`src/rtl/cpu_pkg.sv`:
```
// Shared encodings for the multicycle MIPS datapath: PC source selects, exception causes,
// default handler-byte vectors and the exception-entry FSM state type.
package cpu_pkg;

  localparam logic [2:0] PC_SRC_ALU  = 3'd0;
  localparam logic [2:0] PC_SRC_BR   = 3'd1;
  localparam logic [2:0] PC_SRC_JUMP = 3'd2;
  localparam logic [2:0] PC_SRC_RS   = 3'd3;
  localparam logic [2:0] PC_SRC_EPC  = 3'd4;

  localparam logic [1:0] EXC_NONE = 2'd0;
  localparam logic [1:0] EXC_OPC  = 2'd1;
  localparam logic [1:0] EXC_OVF  = 2'd2;
  localparam logic [1:0] EXC_DIV0 = 2'd3;

  localparam logic [31:0] VEC_OPC_DEFAULT  = 32'd253;
  localparam logic [31:0] VEC_OVF_DEFAULT  = 32'd254;
  localparam logic [31:0] VEC_DIV0_DEFAULT = 32'd255;

  typedef enum logic [1:0] {
    StIdle,
    StExcReq,
    StExcWait,
    StExcLoad
  } exc_state_t;

  // Fixed priority: invalid opcode, then overflow, then divide by zero.
  function automatic logic [1:0] exc_cause(input logic opc, input logic ovf, input logic div0);
    if (opc) begin
      return EXC_OPC;
    end else if (ovf) begin
      return EXC_OVF;
    end else if (div0) begin
      return EXC_DIV0;
    end
    return EXC_NONE;
  endfunction

endpackage

```
`src/rtl/pc_next_mux.sv`:
```
// Next-PC source selector. Codes above PC_SRC_EPC are reserved and flagged so the caller
// can suppress the load.
module pc_next_mux
  import cpu_pkg::*;
(
  input  logic [2:0]  pc_src_i,
  input  logic [31:0] alu_result_i,
  input  logic [31:0] alu_out_i,
  input  logic [31:0] jump_target_i,
  input  logic [31:0] rs_data_i,
  input  logic [31:0] epc_i,
  output logic [31:0] pc_next_o,
  output logic        reserved_o
);

  always_comb begin
    pc_next_o  = '0;
    reserved_o = 1'b0;
    case (pc_src_i)
      PC_SRC_ALU:  pc_next_o = alu_result_i;
      PC_SRC_BR:   pc_next_o = alu_out_i;
      PC_SRC_JUMP: pc_next_o = jump_target_i;
      PC_SRC_RS:   pc_next_o = rs_data_i;
      PC_SRC_EPC:  pc_next_o = epc_i;
      default:     reserved_o = 1'b1;
    endcase
  end

endmodule

```
`src/rtl/pc_next_unit.sv`:
```
// PC/EPC registers, next-PC selection and the exception-entry sequencer that fetches the
// handler byte from memory and loads it into the PC.
module pc_next_unit
  import cpu_pkg::*;
#(
  parameter logic [31:0] RESET_PC = 32'h0000_0000,
  parameter int unsigned MEM_LAT  = 2,
  parameter logic [31:0] VEC_OPC  = VEC_OPC_DEFAULT,
  parameter logic [31:0] VEC_OVF  = VEC_OVF_DEFAULT,
  parameter logic [31:0] VEC_DIV0 = VEC_DIV0_DEFAULT
) (
  input  logic        clk,
  input  logic        reset,
  input  logic        pc_write,
  input  logic        pc_write_cond,
  input  logic        cond_met,
  input  logic [2:0]  pc_src,
  input  logic [31:0] alu_result,
  input  logic [31:0] alu_out,
  input  logic [31:0] jump_target,
  input  logic [31:0] rs_data,
  input  logic        exc_opcode,
  input  logic        exc_overflow,
  input  logic        exc_div0,
  input  logic [7:0]  mem_byte,
  output logic [31:0] pc_out,
  output logic [31:0] epc_out,
  output logic        exc_mem_req,
  output logic [31:0] exc_mem_addr,
  output logic        exc_busy,
  output logic        bad_target
);

  // Last EXC_WAIT count value; EXC_WAIT is never entered when MEM_LAT is 1.
  localparam logic [1:0] WaitLast = 2'((MEM_LAT > 1) ? (MEM_LAT - 2) : 0);

  exc_state_t  state_q, state_d;
  logic [31:0] pc_q, pc_d;
  logic [31:0] epc_q, epc_d;
  logic [31:0] vec_q, vec_d;
  logic [1:0]  cnt_q, cnt_d;
  logic        bad_q, bad_d;
  logic [31:0] mux_pc;
  logic        mux_reserved;
  logic [1:0]  cause;
  logic        load;

  pc_next_mux u_pc_next_mux (
    .pc_src_i      (pc_src),
    .alu_result_i  (alu_result),
    .alu_out_i     (alu_out),
    .jump_target_i (jump_target),
    .rs_data_i     (rs_data),
    .epc_i         (epc_q),
    .pc_next_o     (mux_pc),
    .reserved_o    (mux_reserved)
  );

  assign cause = exc_cause(exc_opcode, exc_overflow, exc_div0);
  assign load  = (pc_write | (pc_write_cond & cond_met)) & ~mux_reserved;

  always_comb begin
    state_d = state_q;
    pc_d    = pc_q;
    epc_d   = epc_q;
    vec_d   = vec_q;
    cnt_d   = cnt_q;
    bad_d   = 1'b0;
    unique case (state_q)
      StIdle: begin
        if (cause != EXC_NONE) begin
          // PC was already advanced at fetch, so the faulting instruction is at PC-4.
          epc_d   = pc_q - 32'd4;
          state_d = StExcReq;
          unique case (cause)
            EXC_OPC: vec_d = VEC_OPC;
            EXC_OVF: vec_d = VEC_OVF;
            default: vec_d = VEC_DIV0;
          endcase
        end else if (load) begin
          pc_d  = mux_pc;
          bad_d = |mux_pc[1:0];
        end
      end
      StExcReq: begin
        cnt_d   = '0;
        state_d = (MEM_LAT > 1) ? StExcWait : StExcLoad;
      end
      StExcWait: begin
        if (cnt_q == WaitLast) begin
          state_d = StExcLoad;
        end else begin
          cnt_d = cnt_q + 2'd1;
        end
      end
      StExcLoad: begin
        pc_d    = {24'b0, mem_byte};
        bad_d   = |mem_byte[1:0];
        state_d = StIdle;
      end
      default: state_d = StIdle;
    endcase
  end

  always_ff @(posedge clk) begin
    if (reset) begin
      state_q <= StIdle;
      pc_q    <= RESET_PC;
      epc_q   <= '0;
      vec_q   <= '0;
      cnt_q   <= '0;
      bad_q   <= 1'b0;
    end else begin
      state_q <= state_d;
      pc_q    <= pc_d;
      epc_q   <= epc_d;
      vec_q   <= vec_d;
      cnt_q   <= cnt_d;
      bad_q   <= bad_d;
    end
  end

  assign pc_out       = pc_q;
  assign epc_out      = epc_q;
  assign exc_mem_req  = (state_q == StExcReq) || (state_q == StExcWait);
  assign exc_mem_addr = exc_mem_req ? vec_q : '0;
  assign exc_busy     = (state_q != StIdle);
  assign bad_target   = bad_q;

endmodule

```
`config.mk`:
```
export PLATFORM = asap7
export DESIGN_NAME = pc_next_unit
export DESIGN_NICKNAME = d
export VERILOG_FILES = /design/src/rtl/cpu_pkg.sv /design/src/rtl/pc_next_mux.sv /design/src/rtl/pc_next_unit.sv
export SDC_FILE = /design/constraint.sdc
export NUM_CORES = 1
export LEC_CHECK = 0
export CAP_MARGIN = 15
export CORE_MARGIN = 1
export CORE_UTILIZATION = 39
export CORNER = BC
export DETAILED_ROUTE_END_ITERATION = 12
export DONT_BUFFER_PORTS = 1
export SLEW_MARGIN = 20
export SYNTH_ARGS = -nofsm -noshare
export SYNTH_HDL_FRONTEND = slang
export SYNTH_SLANG_ARGS = --single-unit
```
`constraint.sdc`:
```
# times in ps, capacitances in fF
create_clock -name clk -period 215 [get_ports clk]
set_input_delay 10.75 -clock clk [delete_from_list [all_inputs] [get_ports clk]]
set_output_delay 10.75 -clock clk [all_outputs]
set_load 2 [all_outputs]
```
==> run_results.csv, run 1 <==
group,metric,value,unit
clocking,cts.clk_slew.worst_paths,18,ps
power,switchingPower,0.700,mW
detailed_routing,viasPerCell,7.50,
power,swShare,0.342,
power,power_density,22800,mW/mm^2
power,p_total,2.05,mW
power,clkPwrFrac,0.196,
grt,grt.busiest_layer,"M2",
logic_synthesis,synth_top_area_share,0.269,
logic_synthesis,synth_seq_cells,72,
worst_hold_path,hold_depth,3,
clocking,root_buffer,"BUFx4",
sta,worstMarginPinSlew,98.4,ps
floorplan,dieWidth,16.1,um
layout,diodes,0,
power,comb_power_share,0.457,
setup_path,r2r_slack,5,ps
layout,n_fill_cell,1017,
logic_synthesis,netlist-cell-type-count,33,
floorplan,row_count,52,
clocking,clock_latency,47,ps
layout,area_growth,15.2,%
sta,tns,0,ps
logic_synthesis,async_flop_share,0,
sta,report.final.slew_viol_count,0,
sta,relSlewSlack,0.692,
setup_path,arrival,250,ps
place,hpwl,1750,um
worst_hold_path,holdPathEnd,"pc_out[15]",
clocking,htree_levels,3,
place,routabilityCongestion,0.615,
clocking,numCtsBuffers,9,
logic_synthesis,ys_seq_area_frac,0.269,
floorplan,die-height,16.1,um
sta,setup_viol,0,
floorplan,dieArea,260,um^2
setup_path,cp_max_fo,9,
worst_hold_path,min_from,"alu_result[15]",
clocking,clock_sinks,72,
logic_synthesis,netlist_instances,687,
grt,overflow,0,
layout,nNetsFinal,946,
grt,grt.m4_usage,0.0489,
setup_path,end_kind,"flop",
grt,grt_pass1_vias,6391,
setup_path,rr_worst_depth,5,
grt,grt_use_m2,0.222,
setup_path,r2r_start,"pc_out[20]",
outcome,outcome,"complete, no violations",
power,internal_power,1.35,mW
detailed_routing,ant_nets,0,
logic_synthesis,synth.area.top_cells,"DFFHQNx1 27%, AND2x2 9.4%, AO21x1 7.0%",
detailed_routing,vias,6799,
logic_synthesis,syn-cell-area,77.9,um^2
setup_path,timing.rr.end,"epc_out[31]",
sta,fmaxAchievable,4760,MHz
layout,drive_above_1_share,0.453,
grt,grt_usage,0.102,
floorplan,io_pins,246,
setup_path,crit_required,255,ps
layout,layout_commonest_cell,"BUFx2",
sta,layout_min_cycle_time,210,ps
grt,grt_max_degree,37,
clocking,cts.path.max_buffers,2,
detailed_routing,drt-wirelength-per-cell,2.52,um
detailed_routing,drt_iter0_drc,175,
power,max-vdd-ir-drop,0.00561,V
power,seqPwrFrac,0.348,
floorplan,start_util,0.394,
place,portBuffers,0,
setup_path,crit_type,"reg -> reg",
power,total_leakage_power,61.6,nW
run,cap_violations,0,
setup_path,startpoint_type,"flop",
grt,grt_pass1_wl,3350,um
sta,hold_viol_final,0,
clocking,cts_setup_buffers,0,
logic_synthesis,syn_area_per_cell,0.113,um^2
detailed_routing,wl,2280,um
sta,skew,3.46,ps
logic_synthesis,yosysTopAreaCell,"DFFHQNx1",
detailed_routing,drtPass1Iterations,4,
sta,rsz0062_at_grt,"no",
detailed_routing,drc,0,
floorplan,core,198,um^2
layout,final_cell_mix,"129 x BUFx2, 85 x INVx1, 84 x AND2x2",
worst_hold_path,min_path_type,"in -> reg",
clocking,cts_tree,"built",
logic_synthesis,synthFlopType,"DFFHQNx1",
grt,grt_use_m3,0.187,
sta,fin_crit_sh,0.976,
sta,fin_hold_ws,2.71,ps
logic_synthesis,yosysWarnings,1,
-- cell type report --
class                   instances  area (um^2)  area share
multi-input cells             443         46.5       0.518
flip-flops and latches         72         21.0       0.234
repair buffers                164         12.6       0.140
inverters                      85         3.72      0.0414
well taps                     104         3.03      0.0338
clock buffers                  14         1.85      0.0206
tie cells                      24         1.05      0.0117
clock inverters                 1       0.0729    0.000812
-- power groups by stage --
stage               registers (mW)  logic [mW]  clock network (mW)
global route                 0.716       0.972               0.417
floorplan                    0.722       0.822                   0
detailed placement           0.731       0.869                   0
global placement             0.731       0.865                   0
finish                       0.712       0.935               0.401
CTS                          0.712       0.932               0.402
-- state kept, by name, indices dropped and copies added, names as in the netlist --
name / flops
cnt_q: 2
epc_out: 32
bad_target: 1
pc_out: 32
vec_q: 3
state_q: 2
-- logic make-up (layout without fill, tap and decap cells) --
logic type             after synthesis  after routing  share of synthesized area
AND/OR/NAND/NOR                    224            224                      0.271
AO/OA/AOI/OAI                      206            206                      0.298
buffers and inverters              171            264                      0.134
flip-flops                          72             72                      0.269
XOR/XNOR                            13             13                     0.0268
other                                1             24                   0.000561
-- metal layers --
layer	share of wire	vias up	wire, um
M1	-	2579	-
M2	0.37	3490	845
M3	0.42	590	961
M4	0.14	140	322
M5	0.067	0	153
M6	0	0	0
M7	0	-	0
-- how the worst max path moves through the flow --
stage / startpoint / to / slack [ps]
after floorplan: pc_out[18] / epc_out[31] / 8
after global placement: pc_out[20] / epc_out[31] / 6
after detailed placement: pc_out[20] / epc_out[31] / 3
after CTS: pc_out[20] / epc_out[31] / 6
after global routing: state_q[0] / exc_mem_addr[6] / 2
final: pc_out[20] / epc_out[31] / 5
-- synthesized netlist by cell type, types with 13 or more instances --
cell type	number
INVx1	85
XNOR2x2	13
OR3x1	38
AO221x1	29
OA21x2	24
OA211x2	44
AO22x1	29
BUFx2	72
AND2x2	84
DFFHQNx1	72
AND3x1	29
NOR2x1	24
AO21x1	62
-- metrics by stage --
| stage | instances | utilization | cell area (um^2) | worst slack (ps) |
|---|---|---|---|---|
| after global routing | 907 | 0.454 | 89.8 | 1.77 |
| final | 907 | 0.454 | 89.8 | 5.09 |
| after floorplan | 710 | - | 78.9 | 8.10 |
| after detailed placement | 765 | 0.397 | 78.6 | 3.37 |
| after CTS | 905 | 0.453 | 89.6 | 6.34 |
| after global placement | 765 | 0.397 | 78.6 | 5.72 |
-- repair_timing --
item                                    4_1_cts  5_1_grt
hold buffers                                125        2
endpoints found under the setup margin        0        2
gates resized for setup                       0        1
endpoints found under the hold margin        52        3
-- worst max-delay path, stage by stage, from the launching register on --
cell and delay [ps]:
DFFHQNx1 43, AND5x2 32, AND4x1 43, AND4x2 40, AND5x2 31, OR3x2 13
Note: power is estimated with default switching activity, not from simulation.
==> inputs of run 2 (changes only) <==
Settings changed: PLACE_DENSITY set to 0.55.
==> run_results.csv, run 2 (synthesis gave the netlist of run 1 again) <==
group,metric,value,unit
outcome,outcome,"complete, no violations",
sta,setup_slack,4.58,ps
setup_path,cp_max_fo,9,
sta,fin_crit_sh,0.979,
floorplan,die-height,16.1,um
sta,worstMarginPinSlew,96.5,ps
detailed_routing,viasPerCell,7.54,
sta,setup_viol,0,
place,hpwl,1730,um
layout,nNetsFinal,934,
setup_path,arrival,251,ps
layout,drive_above_1_share,0.447,
detailed_routing,drc,0,
layout,diodes,0,
layout,final_area,88.9,um^2
detailed_routing,vias,6755,
place,post-place-ws,3.85,ps
clocking,htree_levels,3,
detailed_routing,wl,2270,um
layout,layout_commonest_cell,"BUFx2",
clocking,clock_sinks,72,
setup_path,critical_path.slowest_cell,"AND4x1",
power,clkPwrFrac,0.182,
clocking,root_buffer,"BUFx4",
floorplan,dieArea,260,um^2
clocking,cts_tree,"built",
detailed_routing,drt_iter0_drc,225,
detailed_routing,drt-wirelength-per-cell,2.53,um
power,max-vdd-ir-drop,0.00505,V
clocking,clock_latency,48,ps
setup_path,end_kind,"flop",
sta,skew,2.94,ps
clocking,cts.path.max_buffers,2,
layout,final_cells,896,
setup_path,cpPeakStageDelay,43,ps
power,power_density,22700,mW/mm^2
sta,report.final.slew_viol_count,0,
floorplan,dieWidth,16.1,um
floorplan,row_count,52,
detailed_routing,drtPass1Iterations,4,
sta,layout_min_cycle_time,210,ps
power,seqPwrFrac,0.353,
floorplan,core,198,um^2
setup_path,startpoint_type,"flop",
sta,relSlewSlack,0.699,
setup_path,cp_top_family,"simple AND/OR/NAND/NOR gates",
power,comb_power_share,0.466,
power,total_leakage_power,61.7,nW
sta,rsz0062_at_grt,"no",
run,cap_violations,0,
sta,hold_viol_final,0,
setup_path,cpMostUsedCell,"AND5x2",
grt,grt_max_degree,37,
layout,multi_input_area,46.5,um^2
floorplan,io_pins,246,
floorplan,start_util,0.394,
place,dpl_cell_area,78.6,um^2
clocking,cts.clk_slew.worst_paths,18,ps
power,swShare,0.347,
setup_path,crit_buf_inv,0,
place,dp_cells,764,
setup_path,path_cells,"AND5x2 > AND4x1 > AND4x2 > AND5x2 > OR3x2",
grt,grt_pass1_vias,6324,
place,routabilityCongestion,0.586,
grt,grt_usage,0.103,
layout,final_cell_mix,"114 x BUFx2, 85 x INVx1, 84 x AND2x2",
layout,n_fill_cell,1065,
grt,grt_pass1_wl,3360,um
layout,final_core_util,0.449,
power,internal_power,1.32,mW
sta,fmaxAchievable,4750,MHz
place,portBuffers,0,
layout,seq_area,21.0,um^2
worst_hold_path,min_path_type,"in -> reg",
sta,tns,0,ps
setup_path,crit_required,256,ps
layout,area_growth,14.1,%
setup_path,crit_type,"reg -> reg",
detailed_routing,ant_nets,0,
clocking,numCtsBuffers,9,
grt,overflow,0,
power,switchingPower,0.701,mW
## run 2: changes by cell type in the layout (fill, tap and decap cells not counted)
cell,previous run,this run
BUFx4f,1,4
DFFHQNx2,1,2
DFFHQNx1,71,70
BUFx6f,1,3
BUFx24,1,0
BUFx2,129,114
## run 2: metrics by stage
stage                     power (mW)  hold slack (ps)
after detailed placement        1.61             9.70
final                           2.02             2.59
after floorplan                 1.54             17.8
after CTS                       2.01           0.0716
after global placement          1.60             11.1
after global routing            2.08            0.445
## run 2: worst paths after layout
kind	from	cells after the start	slack, ps	end
max reg2reg	pc_out[20]	5	5	epc_out[31]
min reg2reg	vec_q[6]	1	38	vec_q[6]
max	pc_out[20]	5	5	epc_out[31]
min	pc_src[0]	3	3	pc_out[15]
## run 2: timing repair
item,CTS,global route
gates resized for setup,0,2
hold buffers,113,0
hold endpoints to repair,52,0
setup buffers,0,3
setup endpoints to repair,0,22
## run 2: layout make-up
| type | count | area share |
|---|---|---|
| clock buffer | 15 | 0.0190 |
| multi-input combinational | 443 | 0.523 |
| tap | 104 | 0.0341 |
| timing repair buffer | 152 | 0.133 |
| tie | 24 | 0.0118 |
| sequential | 72 | 0.237 |
| clock inverter | 1 | 0.000820 |
| inverter | 85 | 0.0418 |
## run 2: power by group through the flow
stage	registers (mW)	logic (mW)	clock network, mW
finish	0.712	0.939	0.367
global route	0.716	0.979	0.384
CTS	0.712	0.931	0.369
detailed placement	0.730	0.879	0
global placement	0.730	0.874	0
floorplan	0.722	0.822	0
## run 2: routing by layer
| layer | wire length (um) | GRT usage |
|---|---|---|
| M3 | 973 | 0.190 |
| M4 | 311 | 0.0485 |
| M6 | 0 | 0 |
| M5 | 118 | 0.0382 |
| M2 | 863 | 0.227 |
| M7 | 0 | 0 |
## run 2: tightest hold or removal path: stages
cell and delay [ps]:
AO22x1 13, AND2x2 14, OA211x2 21
